File: config.mk
export PLATFORM = asap7
export DESIGN_NAME = multiword_serial_adder
export DESIGN_NICKNAME = d
export VERILOG_FILES = /design/src/rtl/multiword_serial_adder_pkg.sv /design/src/rtl/multiword_serial_adder_rca4.sv /design/src/rtl/multiword_serial_adder.sv
export SDC_FILE = /design/constraint.sdc
export NUM_CORES = 1
export LEC_CHECK = 0
export BUFFER_PORTS_ARGS = -buffer_cell BUFx3_ASAP7_75t_R
export CAP_MARGIN = 25
export CORE_MARGIN = 3
export CORE_UTILIZATION = 51
export CORNER = TC
export DETAILED_ROUTE_END_ITERATION = 10
export GPL_TIMING_DRIVEN = 0
export PLACE_DENSITY_LB_ADDON = 0.3
export SLEW_MARGIN = 20
export SYNTH_ARGS = -nofsm -noshare
export SYNTH_HDL_FRONTEND = slang
export SYNTH_SLANG_ARGS = --single-unit
File: constraint.sdc
# times in ps, capacitances in fF
create_clock -name clk -period 414 [get_ports clk]
set_input_delay 20.7 -clock clk [delete_from_list [all_inputs] [get_ports clk]]
set_output_delay 20.7 -clock clk [all_outputs]
set_load 1 [all_outputs]
File: src/rtl/multiword_serial_adder_pkg.sv
// Shared definitions for the multiword serial adder: slice width,
// FSM state encoding and the slice-count helper.
package multiword_serial_adder_pkg;

  localparam int SLICE_W = 4;

  typedef enum logic [1:0] {
    IDLE = 2'd0,
    ADD  = 2'd1,
    DONE = 2'd2
  } state_t;

  // Number of SLICE_W-bit slices needed to cover a word of the given width.
  function automatic int calc_nslice(input int width);
    return width / SLICE_W;
  endfunction

endpackage

File: src/rtl/multiword_serial_adder_rca4.sv
// Combinational 4-bit ripple adder slice. Besides the sum and carry out it
// exposes the carry into bit 3, which the top level needs for signed
// overflow detection on the most significant slice.
module rca4_slice
  import multiword_serial_adder_pkg::*;
(
  input  logic [3:0] a,
  input  logic [3:0] b,
  input  logic       cin,
  output logic [3:0] sum,
  output logic       cout,
  output logic       c3
);

  logic [4:0] full;
  logic [3:0] low3;

  // Full 4-bit add; the extra MSB is the carry out of bit 3.
  assign full = {1'b0, a} + {1'b0, b} + {4'b0000, cin};

  // Add of the low three bits only; its MSB is the carry into bit 3.
  assign low3 = {1'b0, a[2:0]} + {1'b0, b[2:0]} + {3'b000, cin};

  assign sum  = full[3:0];
  assign cout = full[4];
  assign c3   = low3[3];

endmodule

File: src/rtl/multiword_serial_adder.sv
// Multiword serial adder: accepts WIDTH-bit operands on a valid/ready
// handshake, adds them one 4-bit slice per cycle (LSB slice first) through a
// single rca4_slice, and presents sum, carry out and signed overflow on an
// output valid/ready handshake.
module multiword_serial_adder
  import multiword_serial_adder_pkg::*;
#(
  parameter int WIDTH  = 16,
  parameter int NSLICE = calc_nslice(WIDTH)
) (
  input  logic             clk,
  input  logic             rst_n,
  input  logic             in_valid,
  output logic             in_ready,
  input  logic [WIDTH-1:0] in_a,
  input  logic [WIDTH-1:0] in_b,
  input  logic             in_cin,
  output logic             out_valid,
  input  logic             out_ready,
  output logic [WIDTH-1:0] out_sum,
  output logic             out_cout,
  output logic             out_ovf
);

  localparam int CNT_W = (NSLICE > 1) ? $clog2(NSLICE) : 1;
  localparam logic [CNT_W-1:0] CNT_LAST = CNT_W'(NSLICE - 1);

  // Reject widths the slice datapath cannot cover exactly.
  if ((WIDTH % SLICE_W) != 0 || WIDTH < SLICE_W) begin : g_width_check
    $error("multiword_serial_adder: WIDTH must be a multiple of 4 and at least 4");
  end
  if (NSLICE != calc_nslice(WIDTH)) begin : g_nslice_check
    $error("multiword_serial_adder: NSLICE is derived from WIDTH and must not be overridden");
  end

  state_t             state, state_nxt;
  logic [CNT_W-1:0]   cnt_r;
  logic               carry_r;
  logic [WIDTH-1:0]   a_r;
  logic [WIDTH-1:0]   b_r;
  logic [WIDTH-1:0]   sum_r;
  logic               cout_r;
  logic               ovf_r;

  logic [SLICE_W-1:0] slice_a;
  logic [SLICE_W-1:0] slice_b;
  logic [SLICE_W-1:0] slice_sum;
  logic               slice_cout;
  logic               slice_c3;
  logic               accept;
  logic               release_out;
  logic               last_slice;

  assign accept      = in_valid && in_ready;
  assign release_out = out_valid && out_ready;
  assign last_slice  = (cnt_r == CNT_LAST);

  // The counter selects which slice of the held operands feeds the adder.
  assign slice_a = a_r[SLICE_W*cnt_r +: SLICE_W];
  assign slice_b = b_r[SLICE_W*cnt_r +: SLICE_W];

  rca4_slice u_slice (
    .a    (slice_a),
    .b    (slice_b),
    .cin  (carry_r),
    .sum  (slice_sum),
    .cout (slice_cout),
    .c3   (slice_c3)
  );

  // FSM state register; reset aborts any addition in flight.
  always_ff @(posedge clk or negedge rst_n) begin
    if (!rst_n) begin
      state <= IDLE;
    end else begin
      state <= state_nxt;
    end
  end

  // Next-state logic: IDLE -> ADD on accept, ADD -> DONE after the last slice,
  // DONE -> IDLE once the consumer takes the result.
  always_comb begin
    state_nxt = state;
    case (state)
      IDLE:    if (accept)      state_nxt = ADD;
      ADD:     if (last_slice)  state_nxt = DONE;
      DONE:    if (release_out) state_nxt = IDLE;
      default:                  state_nxt = IDLE;
    endcase
  end

  // Handshake outputs depend only on the state, so inputs never pass through.
  always_comb begin
    in_ready  = 1'b0;
    out_valid = 1'b0;
    case (state)
      IDLE:    in_ready  = 1'b1;
      DONE:    out_valid = 1'b1;
      default: begin
        in_ready  = 1'b0;
        out_valid = 1'b0;
      end
    endcase
  end

  // Operand capture, per-slice accumulation and final flag capture. The sum
  // register is written in place, so it holds the last result while idle.
  always_ff @(posedge clk or negedge rst_n) begin
    if (!rst_n) begin
      a_r     <= '0;
      b_r     <= '0;
      carry_r <= 1'b0;
      cnt_r   <= '0;
      sum_r   <= '0;
      cout_r  <= 1'b0;
      ovf_r   <= 1'b0;
    end else begin
      case (state)
        IDLE: begin
          if (accept) begin
            a_r     <= in_a;
            b_r     <= in_b;
            carry_r <= in_cin;
            cnt_r   <= '0;
          end
        end
        ADD: begin
          sum_r[SLICE_W*cnt_r +: SLICE_W] <= slice_sum;
          carry_r                         <= slice_cout;
          cnt_r                           <= cnt_r + 1'b1;
          if (last_slice) begin
            cout_r <= slice_cout;
            ovf_r  <= slice_c3 ^ slice_cout;
          end
        end
        default: ;
      endcase
    end
  end

  assign out_sum  = sum_r;
  assign out_cout = cout_r;
  assign out_ovf  = ovf_r;

endmodule

==> impl_metrics.toml, run 1 <==
[detailed_routing]
vias_per_cell = 5.907
dr.pass1.iters = 3
antenna_left = 0
drcViolationCount = 0
drt-initial-drc-count = 68
wl_um = 977
vias = 3225
wire_per_inst_um = 1.789

[sta]
hold_ws_ps = 3.032
maxSlewHeadroom = 0.4850
fmax_ghz = 2.508
period_needed_ps = 398.7
final_hold_viol_count = 0
skew_ps = 7.561
rsz0062_at_grt = "no"
worstMarginPinSlew_ps = 164.8
drv_slew = 0
setup_slack_ps = 15.33
fin_crit_sh = 0.9630
setup_viol = 0

[logic_synthesis]
syn_avg_cell_area_um2 = 0.1530
ys_warn_count = 1
netlist_area_um2 = 43.77
synth_cell_types = 37
synth_cells = 286
ys_ff_latch = 55
synth-seq-area-share = 0.4763

[die]
boundaryPins = 57
start_util = 0.5320
die_w_um = 15.26
fp-row-count = 33
core_um2 = 82.27
dieArea_um2 = 233.0
fp.dieH_um = 15.26

[pwr]
powerDensity_nw_per_um2 = 19240
vdd_drop_max_mv = 6.037
p_leak_nw = 39.47
power_mw = 1.142

[cts]
h-tree-depth = 2
cts_root_buffer = "BUFx2"
clk_latency_ps = 60
cts_tree = "done"
clk_pin_slew_ps = 51
cts_made_buffers = 5
clock-sinks = 55
clock_path_buffers = 2

[cells_and_area]
n_antenna_cell = 0
nets = 518
final_cells = 546
drive_gt1_frac = 0.4625
fin_util = 0.7212
area_growth_pct = 35.58

[global_routing]
grt_use_total = 0.05149
grt_overflow = 0
grt_max_degree = 56
grt_pass1_wl_um = 1554
grt_pass1_vias = 3140

[critical_path]
ff2ff_setup_slack_ps = 15
start_kind = "register"
cp_max_fo = 10
r2r-start = "cnt_r[0]$_DFFE_PN0P_"
worstRegToRegCells = 12
cp.required_ps = 458
critPathCaptureType = "register"
crit_arrival_ps = 442
rr_endpoint = "out_ovf$_DFFE_PN0P_"
path_class = "reg2reg"

[placement]
post-place-ws_ps = -21.23
numPortBuffers = 56
place.gp.congestion = 0.5222
place_hpwl_um = 713.2
dp_cells = 462

[flow_run]
maxCapViolations = 0

[status]
outcome = "finished clean"

[worst_hold_path]
hold_path_depth = 4
hp-start = "in_a[3]"
worstHoldEndpoint = "a_r[3]$_DFFE_PN0P_"
hold_class = "in2reg"
[Yosys cell counts]
cell         count  area [µm²]
AND2x2          16       1.400
AND2x4           3      0.4374
AND3x1           5      0.4374
AND3x2           1      0.1021
AND4x1           3      0.3062
AO211x2          8       1.866
AO21x1          42       3.674
AO221x1          1      0.1458
AO31x2           1      0.2333
AO32x1           1      0.1166
AOI211x1         4      0.6998
AOI21x1          3      0.3499
AOI22x1          1      0.1458
BUFx12f          1      0.2624
BUFx2           14       1.021
BUFx5            1      0.1166
BUFx6f           2      0.2916
DFFASRHQNx1     55       20.85
FAx1             2      0.4082
INVx1           25       1.094
INVx2            1     0.05832
INVx3            1     0.07290
MAJx2            1      0.1312
NAND2x1         17       1.487
NAND2x2          1      0.1458
NOR2x1          35       3.062
OA211x2          2      0.2333
OA21x2          13       1.327
OA31x2           5       1.094
OAI21x1          3      0.3499
OAI22x1          1      0.1458
OR2x2            7      0.6124
OR3x1            3      0.2624
OR4x1            3      0.3062
TIEHIx1          1     0.04374
XNOR2x2          2      0.3208
XOR2x2           1      0.1604
[registers in the layout, summed over array words and instances (netlist names)]
register,flops
carry_r,1
state,2
a_r,16
out_cout,1
out_sum,16
out_ovf,1
b_r,16
cnt_r,2
[what timing repair did]
| action | in CTS | in global routing |
|---|---|---|
| setup buffers | 3 | 3 |
| setup endpoints to repair | 9 | 5 |
| endpoints found under the hold margin | 91 | 0 |
| pin swaps | 1 | 2 |
| hold buffers | 71 | 0 |
| gates resized for setup | 0 | 2 |
[where the power goes]
group	internal (mW)	total, mW	switching, mW	leakage [nW]
clock	0.0261	0.0748	0.0487	0.819
sequential	0.272	0.334	0.0619	9.64
combinational	0.389	0.733	0.343	29.0
[kinds of logic (layout without fill, tap and decap cells)]
| family | after synthesis | in the layout | synth area share |
|---|---|---|---|
| xor gates and xnor gates | 3 | 3 | 0.01099 |
| adders and majority gates | 3 | 3 | 0.01233 |
| DFF | 55 | 55 | 0.4763 |
| buffers and inverters | 45 | 185 | 0.06662 |
| AOI/OAI and AO/OA | 85 | 85 | 0.2372 |
| and+or+nand+nor | 94 | 94 | 0.1955 |
| other | 1 | 55 | 0.0009993 |
[area by class of cell]
| type | instances | area (µm²) |
|---|---|---|
| flip-flops and latches | 55 | 20.85 |
| clock buffers | 7 | 0.6415 |
| inverters | 27 | 1.225 |
| well taps | 66 | 1.925 |
| tie cells | 55 | 2.406 |
| plain buffers | 17 | 1.633 |
| clock inverters | 1 | 0.08748 |
| fillers | 417 | 22.93 |
| repair buffers | 133 | 10.60 |
| multi-input cells | 185 | 19.97 |
[layer usage]
metal | routed length [µm] | GRT usage | vias to the layer above | share of wire
M1 | - | - | 1271 | -
M4 | 108 | 0.02537 | 30 | 0.11
M6 | 0 | 0 | 0 | 0
M7 | 0 | 0 | - | 0
M5 | 59 | 0.01955 | 0 | 0.060
M3 | 478 | 0.1042 | 167 | 0.49
M2 | 331 | 0.1020 | 1757 | 0.34
[cell usage in the layout, fill, tap and decap left out, types with 2 or more instances in the layout]
master	instances
AND2x2	16
OR2x2	7
BUFx3	63
OA21x2	13
XNOR2x2	2
BUFx6f	2
TIEHIx1	55
AOI21x1	3
DFFASRHQNx1	55
AO21x1	42
AO211x2	8
AND3x1	5
OR4x1	3
OAI21x1	3
BUFx2	89
AOI211x1	4
OA31x2	5
OA211x2	2
FAx1	2
NAND2x1	17
INVx1	25
OR3x1	3
NOR2x1	35
AND2x4	3
AND4x1	3
[per-stage QoR]
| step | TNS (ps) | area, µm² |
|---|---|---|
| floorplan | 0 | 46.13 |
| finish | 0 | 59.34 |
| CTS | 0 | 59.12 |
| global route | 0 | 59.34 |
| detailed placement | -86.30 | 52.95 |
| global placement | -92.29 | 52.95 |
[how the worst max path moves through the flow]
stage                    startpoint                      to  slack [ps]  cells after the start
2_1_floorplan  cnt_r[0]$_DFFE_PN0P_     out_ovf$_DFFE_PN0P_          13                     11
3_3_place_gp   cnt_r[0]$_DFFE_PN0P_  out_sum[5]$_DFFE_PN0P_         -24                     10
3_5_place_dp   cnt_r[0]$_DFFE_PN0P_  out_sum[5]$_DFFE_PN0P_         -21                     10
4_1_cts        cnt_r[0]$_DFFE_PN0P_     out_ovf$_DFFE_PN0P_           3                     12
5_1_grt        cnt_r[0]$_DFFE_PN0P_  out_sum[3]$_DFFE_PN0P_           2                     11
6_report       cnt_r[0]$_DFFE_PN0P_     out_ovf$_DFFE_PN0P_          15                     12
[critical path, cell delays in order, from the launching register on]
cell and delay, ps:
DFFASRHQNx1 72, BUFx3 34, AND2x2 25, AO21x1 21, OR2x2 22, OA21x2 20
FAx1 23, INVx1 26, AND3x1 21, OR4x1 48, BUFx3 26, AOI22x1 14
OA31x2 29
(Power assumes the default switching activity.)
==> run 2, diff against run 1 <==
==> constraint.sdc (replaced) <==
# times in ps, capacitances in fF
create_clock -name clk -period 414 [get_ports clk]
set_input_delay 82.8 -clock clk [delete_from_list [all_inputs] [get_ports clk]]
set_output_delay 82.8 -clock clk [all_outputs]
set_load 1 [all_outputs]
==> impl_metrics.toml, run 2 (same netlist as run 1, synthesis figures left out) <==
[cts]
clock_path_buffers = 2
clock-sinks = 55
cts_tree = "done"
h-tree-depth = 2
cts_root_buffer = "BUFx2"
clk_latency_ps = 59
cts_made_buffers = 5
hold_buffers = 0
clk_pin_slew_ps = 49

[sta]
skew_ps = 6.462
setup_viol = 0
drv_slew = 0
fmax_ghz = 2.511
hold_ws_ps = 32.28
fin_crit_sh = 0.9621
final_hold_viol_count = 0
period_needed_ps = 398.3
maxSlewHeadroom = 0.4674
rsz0062_at_grt = "no"
worstMarginPinSlew_ps = 170.4

[critical_path]
r2r-start = "cnt_r[0]$_DFFE_PN0P_"
worstRegToRegCells = 12
cp_max_fo = 10
crit_arrival_ps = 442
start_kind = "register"
cp.required_ps = 458
critPathCaptureType = "register"
path_class = "reg2reg"
ff2ff_setup_slack_ps = 16
rr_endpoint = "out_ovf$_DFFE_PN0P_"

[detailed_routing]
dr.max_layer_used = "M5"
wl_m2_um = 313
antenna_left = 0
wl_um = 891
vias = 2881
dr_wl_m4_um = 104
vias_per_cell = 6.065
dr.pass1.iters = 4
wire_per_inst_um = 1.876
drcViolationCount = 0
wl_m3_um = 411
drt-initial-drc-count = 101

[die]
boundaryPins = 57
core_um2 = 82.27
die_w_um = 15.26
dieArea_um2 = 233.0
start_util = 0.5320
fp.dieH_um = 15.26
fp-row-count = 33

[global_routing]
grt_max_degree = 56
grt_overflow = 0
grt_pass1_wl_um = 1413
grt_pass1_vias = 2792
grt_use_total = 0.04704

[pwr]
powerDensity_nw_per_um2 = 20810
vdd_drop_max_mv = 5.966
p_leak_nw = 34.63
power_mw = 1.127

[cells_and_area]
drive_gt1_frac = 0.3692
area_growth_pct = 23.75
final_common_cell = "BUFx3"
fin_area_um2 = 54.16
fin_util = 0.6583
final_cells = 475
layout_common_cells = "BUFx3 (63), DFFASRHQNx1 (55), TIEHIx1 (55), AO21x1 (42), NOR2x1 (35)"
n_antenna_cell = 0
nets = 447
fillers = 440

[placement]
numPortBuffers = 56
place_area_um2 = 52.95
place.gp.congestion = 0.5222
dp_cells = 462
place_hpwl_um = 713.2

[worst_hold_path]
worstHoldEndpoint = "a_r[5]$_DFFE_PN0P_"
hold_class = "in2reg"
hp-start = "in_a[5]"
hold_path_depth = 2

[status]
outcome = "finished clean"

[flow_run]
maxCapViolations = 0
run 2: cell types whose count changed in the layout (fill, tap and decap cells not counted):
cell and change:
BUFx2 -71
run 2: area by class of cell:
class / count / area (µm²) / share of cell area
clock inverters: 1 / 0.08748 / 0.001615
multi-input cells: 185 / 19.97 / 0.3688
clock buffers: 7 / 0.6415 / 0.01184
repair buffers: 62 / 5.424 / 0.1001
plain buffers: 17 / 1.633 / 0.03015
well taps: 66 / 1.925 / 0.03553
inverters: 27 / 1.225 / 0.02261
flip-flops and latches: 55 / 20.85 / 0.3849
tie cells: 55 / 2.406 / 0.04441
run 2: where the power goes:
| group | leakage (nW) | internal, mW | switching [mW] |
|---|---|---|---|
| Sequential | 9.64 | 0.272 | 0.0616 |
| Clock | 0.819 | 0.0261 | 0.0484 |
| Combinational | 24.2 | 0.381 | 0.338 |
run 2: through the flow:
stage | setup WS (ps) | setup TNS (ps)
3_5_place_dp | -21.23 | -86.30
4_1_cts | 2.665 | 0
2_1_floorplan | 12.55 | 0
5_1_grt | 2.410 | 0
6_report | 15.70 | 0
3_3_place_gp | -23.72 | -92.29
run 2: repair_timing:
action                     CTS  global route
gates resized for setup      0             2
setup buffers                3             3
setup endpoints to repair    9             5
pin swaps                    1             2
hold endpoints to repair     0             0
run 2: how the worst max path moves through the flow:
stage | start | to | slack (ps) | cells past startpoint
floorplan | cnt_r[0]$_DFFE_PN0P_ | out_ovf$_DFFE_PN0P_ | 13 | 11
global placement | cnt_r[0]$_DFFE_PN0P_ | out_sum[5]$_DFFE_PN0P_ | -24 | 10
detailed placement | cnt_r[0]$_DFFE_PN0P_ | out_sum[5]$_DFFE_PN0P_ | -21 | 10
CTS | cnt_r[0]$_DFFE_PN0P_ | out_ovf$_DFFE_PN0P_ | 3 | 12
global route | cnt_r[0]$_DFFE_PN0P_ | out_sum[3]$_DFFE_PN0P_ | 2 | 11
finish | cnt_r[0]$_DFFE_PN0P_ | out_ovf$_DFFE_PN0P_ | 16 | 12
run 2: critical path: stages (launching register included):
cell and delay (ps):
DFFASRHQNx1 72, BUFx3 34, AND2x2 25, AO21x1 21, OR2x2 22, OA21x2 20, FAx1 23, INVx1 26
AND3x1 21, OR4x1 48, BUFx3 26, AOI22x1 14, OA31x2 29
run 2: routing by layer:
| metal | global-route usage | vias to the layer above |
|---|---|---|
| M5 | 0.02007 | 0 |
| M7 | 0 | - |
| M1 | - | 1129 |
| M2 | 0.09953 | 1561 |
| M6 | 0 | 0 |
| M4 | 0.02435 | 33 |
| M3 | 0.08721 | 158 |
==> run 3, diff against run 2 <==
--- a/config.mk
+++ b/config.mk
@@ -10,3 +10,3 @@
 export CORE_MARGIN = 3
-export CORE_UTILIZATION = 51
+export CORE_UTILIZATION = 40
 export CORNER = TC
--- a/constraint.sdc
+++ b/constraint.sdc
@@ -4,2 +4,2 @@
 set_output_delay 82.8 -clock clk [all_outputs]
-set_load 1 [all_outputs]
+set_load 2 [all_outputs]
==> impl_metrics.toml, run 3 (same netlist as run 1, synthesis figures left out) <==
[sta]
drv_slew = 0
final_hold_viol_count = 0
skew_ps = 6.392
setup_slack_ps = 14.60
hold_ws_ps = 33.39
maxSlewHeadroom = 0.4598
period_needed_ps = 399.4
fmax_ghz = 2.504
fin_crit_sh = 0.9647
setup_viol = 0
rsz0062_at_grt = "no"
worstMarginPinSlew_ps = 172.9

[global_routing]
grt_pass1_vias = 2740
grt_use_total = 0.04059
grt_overflow = 0
grt_max_degree = 56
grt_pass1_wl_um = 1398

[detailed_routing]
drcViolationCount = 0
dr_wl_m4_um = 121
wl_m3_um = 378
antenna_left = 0
drt-initial-drc-count = 81
dr.pass1.iters = 4
vias = 2874
wl_um = 907
wl_m2_um = 342
vias_per_cell = 6.000
wire_per_inst_um = 1.894

[cts]
clock_path_buffers = 2
h-tree-depth = 2
cts_root_buffer = "BUFx2"
cts_tree = "done"
cts_made_buffers = 5
clock-sinks = 55
clk_latency_ps = 59
hold_buffers = 0
clk_pin_slew_ps = 47

[pwr]
vdd_drop_max_mv = 6.881
p_leak_nw = 34.48
powerDensity_nw_per_um2 = 20680

[cells_and_area]
final_common_cell = "BUFx3"
fin_area_um2 = 54.22
layout_common_cells = "BUFx3 (59), DFFASRHQNx1 (55), TIEHIx1 (55), AO21x1 (42), NOR2x1 (35)"
fillers = 547
regArea_um2 = 20.85
area_growth_pct = 23.88
drive_gt1_frac = 0.3630
final_cells = 479
n_antenna_cell = 0
nets = 444
multi_input_area_um2 = 19.97

[placement]
place_area_um2 = 53.19
dp_cells = 470
place_hpwl_um = 718.2
post-place-ws_ps = -29.64
numPortBuffers = 56
place.gp.congestion = 0.5479

[die]
fp-row-count = 37
start_util = 0.4204
dieArea_um2 = 270.9
die_w_um = 16.46
boundaryPins = 57
core_um2 = 104.1
fp.dieH_um = 16.46

[critical_path]
crit_chain = "BUFx6f > AND2x2 > AO21x1 > OR2x2 > OA21x2 > FAx1 > INVx1 > AND3x1 > OR4x1 > AOI21x1 > OA31x2"
critPathCaptureType = "register"
cpPeakStageDelay_ps = 75
ff2ff_setup_slack_ps = 15
r2r-start = "cnt_r[0]$_DFFE_PN0P_"
critPathSlowestCell = "DFFASRHQNx1"
path_class = "reg2reg"
cp_max_fo = 10
cp_top_family = "simple AND/OR/NAND/NOR gates"
worstRegToRegCells = 11
start_kind = "register"
rr_endpoint = "out_sum[3]$_DFFE_PN0P_"
cp.required_ps = 458
cp_num_buf_inv = 2
crit_arrival_ps = 443
startpoint = "cnt_r[0]$_DFFE_PN0P_"

[worst_hold_path]
hold_class = "in2reg"
hold_path_depth = 2
worstHoldEndpoint = "a_r[9]$_DFFE_PN0P_"
hp-start = "in_a[9]"

[flow_run]
maxCapViolations = 0

[status]
outcome = "finished clean"
-- run 3: cell count changes in the layout (fill, tap and decap cells not counted), sizes merged --
cell  delta
BUF      -3
INV      -1
-- run 3: worst max-delay path by stage --
stage               depth (start not counted)  slack, ps                endpoint
floorplan                                  11         13     out_ovf$_DFFE_PN0P_
global placement                           10        -32  out_sum[5]$_DFFE_PN0P_
detailed placement                         10        -30  out_sum[5]$_DFFE_PN0P_
CTS                                        12        0.8     out_ovf$_DFFE_PN0P_
global route                               11          3  out_sum[7]$_DFFE_PN0P_
finish                                     11         15  out_sum[3]$_DFFE_PN0P_
-- run 3: timing repair --
| item | CTS | global route |
|---|---|---|
| setup buffers | 3 | 0 |
| gates cloned | 0 | 0 |
| pin swaps | 1 | 2 |
| resized for setup | 0 | 4 |
| endpoints found under the setup margin | 10 | 5 |
-- run 3: cell type report --
cell class                      count  area share
Buffer                             17     0.03119
Sequential cell                    55      0.3845
Tie cell                           55     0.04437
Tap cell                           74     0.03980
Timing Repair Buffer               59     0.09519
Multi-Input combinational cell    185      0.3684
Inverter                           27     0.02286
Clock buffer                        7     0.01371
-- run 3: layer usage --
metal	track usage	share of wire	vias up
M6	0	0	0
M3	0.07069	0.42	145
M4	0.02568	0.13	34
M2	0.08516	0.38	1573
M7	0	0	-
M5	0.01956	0.071	0
M1	-	-	1122
-- run 3: report_power, final --
| group | internal, mW | switching, mW | leakage (nW) |
|---|---|---|---|
| Sequential | 0.272 | 0.0606 | 9.64 |
| Combinational | 0.367 | 0.345 | 24.0 |
| Clock | 0.0306 | 0.0461 | 0.887 |
-- run 3: metrics by stage --
step	power [mW]	util	TNS, ps
2_1_floorplan	0.9128	-	0
4_1_cts	1.127	0.5205	0
3_5_place_dp	1.036	0.5109	-123.5
6_report	1.122	0.5208	0
5_1_grt	1.171	0.5208	0
3_3_place_gp	1.030	0.5109	-133.3
